--- src/rtl/led_frame_sequencer.sv ---
// Frame sequencer for the 8x8 LED serial path: picks the current pattern-store frame, latches it
// at scan start and streams it MSB-first over valid/ready, one bit per bit tick.
module led_frame_sequencer #(
   parameter int unsigned NUM_FRAMES     = 17,
   parameter int unsigned ADDR_W         = 5,
   parameter int unsigned BITS_PER_FRAME = 16,
   parameter int unsigned BIT_W          = 4
) (
   input  logic                      clk_in,
   input  logic                      rst_in,
   input  logic                      bit_tick_in,
   input  logic                      frame_tick_in,
   input  logic                      button_in,
   input  logic                      step_in,
   input  logic [BITS_PER_FRAME-1:0] frame_data_in,
   output logic [ADDR_W-1:0]         frame_addr_out,
   output logic                      data_led_out,
   output logic                      data_valid_out,
   input  logic                      data_ready_in,
   output logic                      frame_done_out,
   output logic                      playing_out
);

   typedef enum logic [1:0] {
      StLoad,
      StWaitTick,
      StSend,
      StAdvance
   } state_e;

   state_e                    state_q, state_d;
   logic [ADDR_W-1:0]         addr_q, addr_d;
   logic [BIT_W-1:0]          bit_idx_q, bit_idx_d;
   logic [BITS_PER_FRAME-1:0] shreg_q, shreg_d;
   logic                      pending_q, pending_d;
   logic                      led_q, led_d;
   logic                      valid_q, valid_d;
   logic                      done_q, done_d;
   logic                      playing_q, playing_d;
   logic                      btn_q;

   logic btn_rise;
   logic adv_req;

   // A button edge in the same cycle as step_in wins; the step is discarded.
   assign btn_rise = button_in & ~btn_q;
   assign adv_req  = playing_q ? frame_tick_in : (step_in & ~btn_rise);

   always_comb begin
      state_d   = state_q;
      addr_d    = addr_q;
      bit_idx_d = bit_idx_q;
      shreg_d   = shreg_q;
      pending_d = pending_q | adv_req;
      led_d     = led_q;
      valid_d   = valid_q;
      done_d    = 1'b0;
      playing_d = playing_q ^ btn_rise;

      unique case (state_q)
         StLoad: begin
            shreg_d   = frame_data_in;
            bit_idx_d = '0;
            state_d   = StWaitTick;
         end
         StWaitTick: begin
            if (bit_tick_in) begin
               valid_d = 1'b1;
               led_d   = shreg_q[BITS_PER_FRAME-1];
               state_d = StSend;
            end
         end
         StSend: begin
            if (valid_q && data_ready_in) begin
               valid_d   = 1'b0;
               shreg_d   = {shreg_q[BITS_PER_FRAME-2:0], 1'b0};
               bit_idx_d = bit_idx_q + BIT_W'(1);
               if (bit_idx_q == BIT_W'(BITS_PER_FRAME - 1)) begin
                  done_d  = 1'b1;
                  state_d = StAdvance;
               end else begin
                  state_d = StWaitTick;
               end
            end
         end
         StAdvance: begin
            if (pending_q) begin
               addr_d = (addr_q == ADDR_W'(NUM_FRAMES - 1)) ? '0 : addr_q + ADDR_W'(1);
            end
            // A request landing in this cycle is kept for the following scan.
            pending_d = adv_req;
            state_d   = StLoad;
         end
         default: state_d = StLoad;
      endcase
   end

   always_ff @(posedge clk_in) begin
      if (rst_in) begin
         state_q   <= StLoad;
         addr_q    <= '0;
         bit_idx_q <= '0;
         shreg_q   <= '0;
         pending_q <= 1'b0;
         led_q     <= 1'b0;
         valid_q   <= 1'b0;
         done_q    <= 1'b0;
         playing_q <= 1'b1;
         btn_q     <= 1'b0;
      end else begin
         state_q   <= state_d;
         addr_q    <= addr_d;
         bit_idx_q <= bit_idx_d;
         shreg_q   <= shreg_d;
         pending_q <= pending_d;
         led_q     <= led_d;
         valid_q   <= valid_d;
         done_q    <= done_d;
         playing_q <= playing_d;
         btn_q     <= button_in;
      end
   end

   assign frame_addr_out = addr_q;
   assign data_led_out   = led_q;
   assign data_valid_out = valid_q;
   assign frame_done_out = done_q;
   assign playing_out    = playing_q;

endmodule

--- config.mk ---
export PLATFORM = ihp-sg13g2
export DESIGN_NAME = led_frame_sequencer
export DESIGN_NICKNAME = d
export VERILOG_FILES = /design/src/rtl/led_frame_sequencer.sv
export SDC_FILE = /design/constraint.sdc
export NUM_CORES = 1
export LEC_CHECK = 0
export BUFFER_PORTS_ARGS = -buffer_cell sg13g2_buf_1
export CORE_MARGIN = 22
export CORE_UTILIZATION = 35
export CTS_CLUSTER_DIAMETER = 40
export DETAILED_ROUTE_END_ITERATION = 6
export PLACE_DENSITY = 0.51
export SKIP_LAST_GASP = 1
export SLEW_MARGIN = 20
export SYNTH_ARGS = -nofsm -noshare
export SYNTH_HDL_FRONTEND = slang
export SYNTH_SLANG_ARGS = --single-unit
--- constraint.sdc ---
create_clock -name clk_in -period 1.2 [get_ports clk_in]
set_input_delay 0.24 -clock clk_in [delete_from_list [all_inputs] [get_ports clk_in]]
set_output_delay 0.24 -clock clk_in [all_outputs]
set_load 0.005 [all_outputs]
Yosys cells after proc, flatten, opt, wreduce, memory -nomap -nowiden
Index checks and enable logic that the tools add are counted.
- bits of input ports: 23
- logic and storage cells: 52
- register bits: 33
- output and inout bits: 9
- equal/unequal tests: 7
- bitwise logic cells: 8
- mux-type cells: 15
- reductions and logical operators: 10
- add/subtract/negate cells: 2
- operator list (cell ; number):
    16-bit case mux with 2 select lines ; 1
    16-bit 2-to-1 mux ; 1
    2-bit case mux with 4 select lines ; 1
    4-bit case mux with 2 select lines ; 1
    2-bit AND reduction ; 4
    2-bit 2-to-1 mux ; 3
    5-bit by 1-bit adder with 5-bit output, second input constant ; 1
    5-bit equality test, second input constant ; 1
    1-bit 2-to-1 mux ; 5
    5-bit 2-to-1 mux ; 1
    4-bit by 1-bit adder with 4-bit output, second input constant ; 1
    2-bit equality test, second input constant ; 2
    4-bit equality test, second input constant ; 1
    4-bit 2-to-1 mux ; 1
    2-bit != test, second input constant ; 2
    1-bit NOT ; 4
    2-bit nonzero test ; 2
    3-bit AND reduction ; 1
    3-bit OR reduction ; 1
    1-bit AND ; 2
    2-bit by 1-bit equality test with 1-bit output, second input constant ; 1
    2-bit logical NOT ; 1
    1-bit case mux with 2 select lines ; 1
    1-bit logical AND ; 1
    other kinds (2) ; 2

Longest topological paths before layout
Gate-level depths: netlist (run 1).
- depth in word-level cells: 7
- depth in mapped cells: 7
- gate-level depth less buffers: 4

Worst setup path after synthesis (run 1)
No wires, ideal clock.
- kind: reg-to-reg
- start point: register state_q[0]
- end point: register addr_q[4] (netlist: frame_addr_out[4])
- stages on the path, launching flop included: 6
- arrival: 0.808 ns
- path buffers: 1
- required time: 1.076 ns
- path slack: 0.268 ns
- period minus slack after synthesis: 0.932 ns
- cells stage by stage: dfrbpq_1 > buf_8 > nand4_1 > nor3_2 > mux2_1 > a21oi_2
- longest elaborated chain between the ends: 2
- RTL lines (what ; line ; RTL):
    from (decl) ; 31 ; state_e state_q, state_d;
    from (signal assigned) ; 100 ; state_q <= StLoad;
    from (signal assigned) ; 111 ; state_q <= state_d;
    2-bit equality test ; 60 ; unique case (state_q)
    2-bit AND reduction (no line) ; -- ;
    to (signal assigned) ; 112 ; addr_q <= addr_d;
    to (decl) ; 32 ; logic [ADDR_W-1:0] addr_q, addr_d;
Every way passes these cells.
A chain may end at the register's enable or synchronous reset.

Worst setup path in the final report (run 1)
- start point: register state_q[1]
- end point: register addr_q[4] (netlist: frame_addr_out[4])
Same word-level chain as after synthesis.

==> results of run 1 <==
final timing paths:
| path | slack [ps] | end | cells past startpoint | start |
|---|---|---|---|---|
| max | 190 | frame_addr_out[4] | 5 | state_q[1] |
| min | 170 | btn_q | 2 | button_in |
| max reg2reg | 190 | frame_addr_out[4] | 5 | state_q[1] |
| min reg2reg | 310 | data_led_out | 2 | shreg_q[15] |
sequential cells by signal (all words and copies together) (netlist names):
name / count
state_q: 2
frame_done_out: 1
pending_q: 1
data_led_out: 1
data_valid_out: 1
btn_q: 1
playing_out: 1
frame_addr_out: 5
shreg_q: 16
bit_idx_q: 4
cells in the final DEF, fill, tap and decap left out, drive strengths merged:
cell type	Yosys	routed
a22oi	3	3
or2	2	2
a21oi	10	10
nand4	3	3
nor4	4	4
nor3	18	18
nor2b	3	3
nand3	2	2
tiehi	1	33
xnor2	4	4
nand2	9	9
nand2b	4	4
o21ai	4	4
or3	2	2
and2	2	2
inv	7	14
mux2	18	18
a21o	1	1
a221oi	1	1
nor2	43	43
buf	12	57
dfrbpq	33	33
metal layers:
layer,GRT usage (%),routed length (um),up-vias
Metal1,-,-,787
Metal5,0,0,-
Metal2,11.9,3290,589
Metal4,0,17,0
Metal3,6.59,2360,6
kinds of logic (layout without fill, tap and decap cells):
group / after synthesis / in the layout / synth area share, %
buffers and inverters: 19 / 71 / 5.67
xor gates and xnor gates: 4 / 4 / 1.83
and+or+nand+nor: 92 / 92 / 24.7
AOI/OAI and AO/OA: 19 / 19 / 6.24
other: 1 / 33 / 0.229
muxes: 18 / 18 / 10.3
DFF: 33 / 33 / 51.0
cell type report:
type	count	area, um2
clock inverters	7	38.1
clock buffers	9	131
fillers	569	4840
repair buffers	48	352
flip-flops and latches	33	1620
tie cells	33	240
multi-input cells	133	1360
inverters	7	38.1
power groups by stage:
stage                     Sequential (W)  Combinational (W)  Clock [W]
after CTS                        0.00161           0.000229   0.000600
after global routing             0.00162           0.000263   0.000644
after floorplan                  0.00162           0.000177          0
final                            0.00161           0.000226   0.000579
after global placement           0.00163           0.000228          0
after detailed placement         0.00163           0.000227          0
stage by stage:
stage	total power, W	setup slack, ps	hold slack, ps	util [%]
6_report	0.00242	189	171	43.8
3_3_place_gp	0.00186	105	302	41.9
3_5_place_dp	0.00186	102	304	41.9
2_1_floorplan	0.00180	268	274	-
5_1_grt	0.00252	99.6	165	43.8
4_1_cts	0.00244	180	164	43.8
==> metrics.md, run 1 <==
| Metric | Value |
|---|---|
| CTS Buf Count | `9` |
| Routed Antenna Nets | `0` |
| Initial antenna violation count | `0` |
| Gate Count Post-Synth | `186` |
| Dpl cell area | `3610 um2` |
| CP Max Fanout | `7` |
| Worst-Skew Late Latency | `230 ps` |
| Internal power | `0.00197 W` |
| Power share of the clock group | `23.9%` |
| Leakage power | `308 nW` |
| Pin count of the biggest net entering global routing | `9` |
| Vias in the first global route | `1,577` |
| Num rows | `24` |
| Grt ovf | `0` |
| GRT Total Usage | `4.45%` |
| First-iteration detailed-routing DRC count | `44` |
| Worst hold path type | `input pin to flop` |
| CP Cell Sequence | `buf_1 -> nand3_1 -> nor4_1 -> or3_1 -> a21oi_2` |
| Chip Width | `139 um` |
| Die Ht | `139 um` |
| Synth-to-Final Area Change | `19.3%` |
| Ys Warns | `1` |
| Fmax | `989 MHz` |
| Final Hold Vio Count | `0` |
| Max-slew headroom | `91.2%` |
| Setup total negative slack | `0 ps` |
| First-pass GRT wire length | `9430 um` |
| Synth area leader | `dfrbpq_1` |
| Crit path max-delay cell type | `dfrbpq_1` |
| I/O pin cnt | `32` |
| Layout cell share with drive strength beyond 1 | `5.93%` |
| MaxCap Viol Count | `0` |
| Resize count post-CTS | `0` |
| Final Max Tran Viols | `0` |
| Cts hold-fix bufs | `0` |
| Bufs and invs on worst path | `1` |
| Final period util | `84.2%` |
| Combinational share of power | `9.3%` |
| CTS Root Cell | `buf_4` |
| Initial Util | `36.7%` |
| Seq cells post-synth | `33` |
| RSZ-0062 raised after global routing | `false` |
| DR vias/cell | `5.12` |
| CTS tree | `built` |
| GPL Wtd Cong | `0.496` |
| Max clock buf depth | `2` |
| Clock sink count | `33` |
| Routed WL | `5670 um` |
| DR WL/cell | `21.0 um` |
| Max incr delay on CP | `230 ps` |
| Synth Flop Type | `dfrbpq_1` |
| Sw Ratio | `18.3%` |
| Sequential Power Share | `66.7%` |
| Top cell type's share of synthesized area | `51.0%` |
| Startpoint types | `flop` |
| Clock Skew | `4.34 ps` |
| Nets | `288` |
| H-tree depth | `3` |
| Port-buffer cells | `31` |
| CP Class | `flop to flop` |
| Post-layout instance area | `3780 um2` |
| Mapped Area | `3170 um2` |
| DR pass1 iterations | `4` |
| VDD IR max | `6.02 mV` |
| Tap Count | `0` |
| Placed cells | `254` |
| Power per Cell Area | `639 nW/um2` |
| Pins over their fanout limit | `0` |
| Netlist cell types | `28` |
| Sequential area share after synthesis | `51.0%` |
| P_sw | `0.000443 W` |
| Diodes inserted | `0` |
| CP arrival | `1110 ps` |
| Critical Path RT | `1300 ps` |
| CTS clk-pin slew, worst paths | `40 ps` |
| Slew at the pin with the worst max-slew slack | `221 ps` |
| Finish-stage setup viols | `0` |
| List of most frequent post-synthesis cells | `nor2_1 (43), dfrbpq_1 (33), mux2_1 (18), nor3_1 (17)` |
| Post-CTS Setup Bufs | `0` |
| Post-layout min period | `1010 ps` |
| DR vias | `1,382` |
| Core Area | `8620 um2` |
| Die Area | `19,400 um2` |
| # DRC | `0` |
| Status | `completed` |
| Family with the most delay on the worst path | `simple AND/OR/NAND/NOR gates` |
| Non-filler instance count after layout | `270` |
| Area contributors post-synth | `dfrbpq_1 (51%), mux2_1 (10%), nor2_1 (9.9%), nor3_1 (4.9%), a21oi_1 (2.3%)` |
| Mean Syn Cell Area | `17.0 um2` |
| Count leader, synth | `nor2_1` |
| Worst Setup End Kind | `flop` |
| Placed wire-length estimate | `4350 um` |
No activity file was read; power rests on OpenSTA's default activity.
==> run 2: changes to the inputs <==
--- a/config.mk
+++ b/config.mk
@@ -10,7 +10,7 @@
 export CORE_UTILIZATION = 35
 export CTS_CLUSTER_DIAMETER = 40
 export DETAILED_ROUTE_END_ITERATION = 6
-export PLACE_DENSITY = 0.51
+export PLACE_DENSITY = 0.54
 export SKIP_LAST_GASP = 1
 export SLEW_MARGIN = 20
 export SYNTH_ARGS = -nofsm -noshare
==> constraint.sdc (replaced) <==
create_clock -name clk_in -period 0.9 [get_ports clk_in]
set_input_delay 0.18 -clock clk_in [delete_from_list [all_inputs] [get_ports clk_in]]
set_output_delay 0.18 -clock clk_in [all_outputs]
set_load 0.005 [all_outputs]
==> run 2 against run 1 <==
Against the previous run: worst setup slack worse by 180 ps; clock power up 32%; sequential power up 34%; final area up 5.6%; sequential share of layout area down 2.1 points; hold slack worse by 64 ps; combinational power up 58%; cell count up 4.1%; critical path type unchanged; critical endpoint unchanged; largest cell class unchanged.
==> metrics.md, run 2 (synthesized netlist as in run 1, its figures left out) <==
| Metric | Value |
|---|---|
| Status | `completed` |
| Routed Antenna Nets | `0` |
| Core Area | `8620 um2` |
| VDD IR max | `4.96 mV` |
| Fmax | `1130 MHz` |
| Final Hold Vio Count | `0` |
| Worst Setup End Kind | `flop` |
| Chip Width | `139 um` |
| Pwr Total | `0.00327 W` |
| GPL Wtd Cong | `0.496` |
| First-pass GRT wire length | `9610 um` |
| Initial antenna violation count | `0` |
| CP Class | `flop to flop` |
| Post-layout instance area | `3990 um2` |
| Clock Skew | `5.21 ps` |
| Die Area | `19,400 um2` |
| DR pass1 iterations | `4` |
| Diodes inserted | `0` |
| Final core utilization | `46.3%` |
| CP arrival | `1000 ps` |
| Final period util | `98.7%` |
| CTS Buf Count | `9` |
| # DRC | `0` |
| DR vias | `1,410` |
| DR WL/cell | `20.5 um` |
| I/O pin cnt | `32` |
| Dpl cell area | `3730 um2` |
| CP Max Fanout | `5` |
| Setup total negative slack | `0 ps` |
| Cts hold-fix bufs | `0` |
| Power per Cell Area | `819 nW/um2` |
| WHS | `107 ps` |
| Post-layout min period | `888 ps` |
| Die Ht | `139 um` |
| CTS tree | `built` |
| CTS Root Cell | `buf_4` |
| Num rows | `24` |
| CTS clk-pin slew, worst paths | `40 ps` |
| Tap Count | `0` |
| First-iteration detailed-routing DRC count | `78` |
| Leakage power | `298 nW` |
| H-tree depth | `3` |
| Flip-flop count of the largest register after layout | `16` |
| Vias in the first global route | `1,568` |
| Startpoint types | `flop` |
| RSZ-0062 raised after global routing | `true` |
| Pins over their fanout limit | `0` |
| Finish-stage setup viols | `0` |
| MaxCap Viol Count | `0` |
| Worst-Skew Late Latency | `230 ps` |
| Final Max Tran Viols | `0` |
| Placed wire-length estimate | `4410 um` |
| Clock sink count | `33` |
| Grt ovf | `0` |
| Initial Util | `36.7%` |
| Critical Path RT | `1010 ps` |
| Hold wc startpoint | `button_in` |
| Max clock buf depth | `2` |
| Pin count of the biggest net entering global routing | `9` |
| Commonest cells after routing, fill and taps aside | `nor2_1 (43), buf_1 (43), tiehi (33)` |
| Worst hold path type | `input pin to flop` |
| Routed WL | `5760 um` |
| Largest reg by FF count | `shreg_q` |
| Crit Reg-Reg Startpoint | `state_q[1]` |
| Max-slew headroom | `92.1%` |
| Crit path launch | `state_q[1]` |
| GRT Total Usage | `4.52%` |
| Slew at the pin with the worst max-slew slack | `197 ps` |
| Port-buffer cells | `31` |
| Synth-to-Final Area Change | `25.9%` |
| Layout cell share with drive strength beyond 1 | `12.8%` |
| DR vias/cell | `5.02` |
| Nets | `299` |
run 2: cell count changes in the layout (fill, tap and decap cells not counted):
cell and change:
buf_4 +6, buf_2 +5, buf_1 -3, buf_8 +3, dfrbpq_1 -3, dfrbpq_2 +3
nand2b_1 -1, nand2b_2 +1, nor3_1 -1, nor3_2 +1, nor4_1 -1, nor4_2 +1
run 2: repair_timing:
item | 4_1_cts | 5_1_grt
endpoints found under the setup margin | 6 | 22
resized for setup | 3 | 13
pin swaps | 0 | 6
setup buffers | 0 | 2
endpoints found under the hold margin | 0 | 0
gates cloned | 0 | 0
run 2: critical path: stages (launching register included):
cell and delay [ps]:
dfrbpq_2 210, buf_8 80, nand3_1 150, nor4_2 160, or3_1 120, a21oi_2 50
run 2: report_power, final:
| group | internal [W] | switching, W | total (W) |
|---|---|---|---|
| combinational | 0.000176 | 0.000180 | 0.000356 |
| sequential | 0.00211 | 0.0000378 | 0.00215 |
| clock | 0.000389 | 0.000377 | 0.000767 |
run 2: final cells by class:
class	count	area (um2)
multi-input cells	133	1390
fillers	563	4630
tie cells	33	240
repair buffers	59	533
clock buffers	9	131
flip-flops and latches	33	1620
clock inverters	7	38.1
inverters	7	38.1
run 2: per-stage QoR:
stage | setup WS, ps | instances
after floorplan | -31.9 | 218
after global placement | -7.10 | 263
after detailed placement | -5.67 | 263
after CTS | -5.02 | 279
after global routing | -44.8 | 281
final | 11.7 | 281
run 2: metal layers:
metal | wire length (um) | global-route usage (%) | up-vias
Metal1 | - | - | 804
Metal3 | 2560 | 7.26 | 4
Metal5 | 0 | 0 | -
Metal4 | 14 | 0 | 0
Metal2 | 3190 | 11.3 | 602
run 2: worst paths after layout:
check,depth (start not counted),slack (ps),end
setup / recovery,5,10,frame_addr_out[4]
hold reg to reg,2,300,data_led_out
setup reg to reg,5,10,frame_addr_out[4]
hold / removal,2,110,btn_q
==> run 3: changes to the inputs <==
--- a/config.mk
+++ b/config.mk
@@ -5,12 +5,14 @@
 export SDC_FILE = /design/constraint.sdc
 export NUM_CORES = 1
 export LEC_CHECK = 0
+export ABC_AREA = 1
 export BUFFER_PORTS_ARGS = -buffer_cell sg13g2_buf_1
 export CORE_MARGIN = 22
 export CORE_UTILIZATION = 35
 export CTS_CLUSTER_DIAMETER = 40
 export DETAILED_ROUTE_END_ITERATION = 6
 export PLACE_DENSITY = 0.54
+export REMOVE_ABC_BUFFERS = 1
 export SKIP_LAST_GASP = 1
 export SLEW_MARGIN = 20
 export SYNTH_ARGS = -nofsm -noshare
==> run 3 against run 2 <==
Against the previous run: final area is 4.0% lower; via count down 2.3%; clock skew down 3.3 ps; flip-flop and latch count did not move; hold slack improved by 14 ps; critical path depth increased by 1; sequential power about the same; largest power group unchanged; power is 0.18% higher; sequential share of layout area increased by 1.6 points; critical endpoint is now shreg_q[7]; synthesized cell count down 2.2%; core utilization shrank 0.44 points; clock-buffer cell count did not move.
==> metrics.md, run 3 <==
| Metric | Value |
|---|---|
| Worst Hold Depth | `2` |
| Gate Count Post-Synth | `182` |
| Worst slack, placed | `-26.3 ps` |
| DR pass1 iterations | `4` |
| Die Ht | `137 um` |
| Cts hold-fix bufs | `0` |
| H-tree depth | `3` |
| Power per Cell Area | `855 nW/um2` |
| R2R cell count | `6` |
| Diodes inserted | `0` |
| MaxCap Viol Count | `0` |
| Commonest cells after routing, fill and taps aside | `buf_1 (51), a21oi_1 (40), tiehi (33)` |
| Pins over their fanout limit | `0` |
| WHS | `121 ps` |
| Worst-Skew Late Latency | `220 ps` |
| GPL Wtd Cong | `0.484` |
| Worst setup margin | `43.2 ps` |
| First-iteration detailed-routing DRC count | `56` |
| Grt peak-use layer | `Metal2` |
| Synth area leader | `dfrbpq_1` |
| Routing usage on Metal2 | `9.77%` |
| Setup total negative slack | `0 ps` |
| Synth-to-Final Area Change | `27.8%` |
| List of most frequent post-synthesis cells | `a21oi_1 (41), dfrbpq_1 (33), nor2b_1 (19), o21ai_1 (19), nand2_1 (15)` |
| Tap Count | `0` |
| Core Area | `8360 um2` |
| Seq cells post-synth | `33` |
| Metal4 usage | `0%` |
| RSZ-0062 raised after global routing | `true` |
| Finish-stage setup viols | `0` |
| Max-slew headroom | `91.9%` |
| DR vias/cell | `4.82` |
| Nets | `304` |
| Final period util | `95.2%` |
| Most common cell after layout, fill and taps aside | `buf_1` |
| Largest reg by FF count | `shreg_q` |
| Count leader, synth | `a21oi_1` |
| Chip Width | `137 um` |
| CTS Root Cell | `buf_4` |
| Startpoint types | `flop` |
| Top cell type's share of synthesized area | `53.9%` |
| Worst R2R End | `shreg_q[7]` |
| Clock Skew | `1.87 ps` |
| CP Max Fanout | `8` |
| Critical Path RT | `1000 ps` |
| Grt ovf | `0` |
| DR WL/cell | `18.1 um` |
| CP Class | `flop to flop` |
| Pwr Total | `0.00328 W` |
| Initial antenna violation count | `0` |
| Worst Setup End Kind | `flop` |
| Flip-flop count of the largest register after layout | `16` |
| CTS clk-pin slew, worst paths | `40 ps` |
| Initial Util | `35.9%` |
| Status | `completed` |
| Area contributors post-synth | `dfrbpq_1 (54%), a21oi_1 (12%), nor2b_1 (5.8%), o21ai_1 (5.8%), buf_8 (3.9%)` |
| Final Hold Vio Count | `0` |
| I/O pin cnt | `32` |
| Worst hold path type | `input pin to flop` |
| Layout cell share with drive strength beyond 1 | `12.9%` |
| DR vias | `1,378` |
| Vias in the first global route | `1,426` |
| Critical Path Sink | `shreg_q[7]` |
| Final core utilization | `45.8%` |
| Clock sink count | `33` |
| Reg2Reg Setup Slack | `40 ps` |
| Crit path launch | `state_q[1]` |
| Port-buffer cells | `31` |
| VDD IR max | `5.94 mV` |
| Metal3 GRT Util | `7.30%` |
| Final Max Tran Viols | `0` |
| # DRC | `0` |
| First-pass GRT wire length | `8210 um` |
| Sequential area share after synthesis | `53.9%` |
| Synth Flop Type | `dfrbpq_1` |
| Routed WL | `5180 um` |
| Max clock buf depth | `2` |
| Die Area | `18,600 um2` |
| Fillers | `537` |
| GRT Total Usage | `4.20%` |
| Ys Warns | `1` |
| CTS tree | `built` |
| CP arrival | `960 ps` |
| Netlist cell types | `25` |
| Crit Reg-Reg Startpoint | `state_q[1]` |
| CTS Buf Count | `9` |
| Slew at the pin with the worst max-slew slack | `204 ps` |
| Post-layout min period | `857 ps` |
| Routed Antenna Nets | `0` |
| Fmax | `1170 MHz` |
| Placed wire-length estimate | `3930 um` |
| Pin count of the biggest net entering global routing | `9` |
| Num rows | `24` |
| Mapped Area | `3000 um2` |
| Mean Syn Cell Area | `16.5 um2` |
| Leakage power | `295 nW` |
## run 3: logic make-up after synthesis
logic type / after synthesis / share of synthesized area [%]
AO/OA/AOI/OAI: 61 / 18.5
XOR/XNOR: 2 / 0.969
buffers and inverters: 19 / 7.39
flip-flops: 33 / 53.9
other: 1 / 0.242
AND/OR/NAND/NOR: 66 / 18.9
## run 3: worst min-delay path by stage
stage	to	start	slack, ps
2_1_floorplan	data_valid_out	rst_in	230
3_3_place_gp	bit_idx_q[2]	bit_idx_q[2]	280
3_5_place_dp	bit_idx_q[2]	bit_idx_q[2]	290
4_1_cts	btn_q	button_in	110
5_1_grt	btn_q	button_in	110
6_report	btn_q	button_in	120
## run 3: stage by stage
stage,std cells,instance area (um2)
after global placement,265,3600
final,286,3830
after floorplan,204,3070
after global routing,286,3830
after CTS,282,3780
after detailed placement,265,3600
## run 3: area by class of cell
class	instances	area (um2)	area share (%)
tie cells	33	240	6.25
flip-flops and latches	33	1620	42.3
clock buffers	9	131	3.41
inverters	9	58.1	1.52
multi-input cells	129	1160	30.4
repair buffers	66	581	15.2
clock inverters	7	38.1	0.994
## run 3: power breakdown
part	internal (W)	switching, W	total [W]
Sequential	0.00212	0.0000433	0.00216
Combinational	0.000171	0.000178	0.000349
Clock	0.000389	0.000375	0.000765
## run 3: worst max-delay path, cell delays in order (launching register included)
cell and delay, ps:
dfrbpq_2 210, buf_1 80, a21oi_2 90, buf_4 140
buf_8 90, o21ai_1 60, a21oi_1 70
## run 3: what timing repair did
item                       4_1_cts  5_1_grt
pin swaps                        0        2
resized for setup                1        5
setup buffers                    1        4
setup endpoints to repair        7       26
## run 3: layer usage
metal,part of all wire [%],vias to the layer above,routed length [um]
Metal2,53,563,2770
Metal1,-,809,-
Metal3,46,6,2390
Metal4,0.35,0,18
Metal5,0,-,0
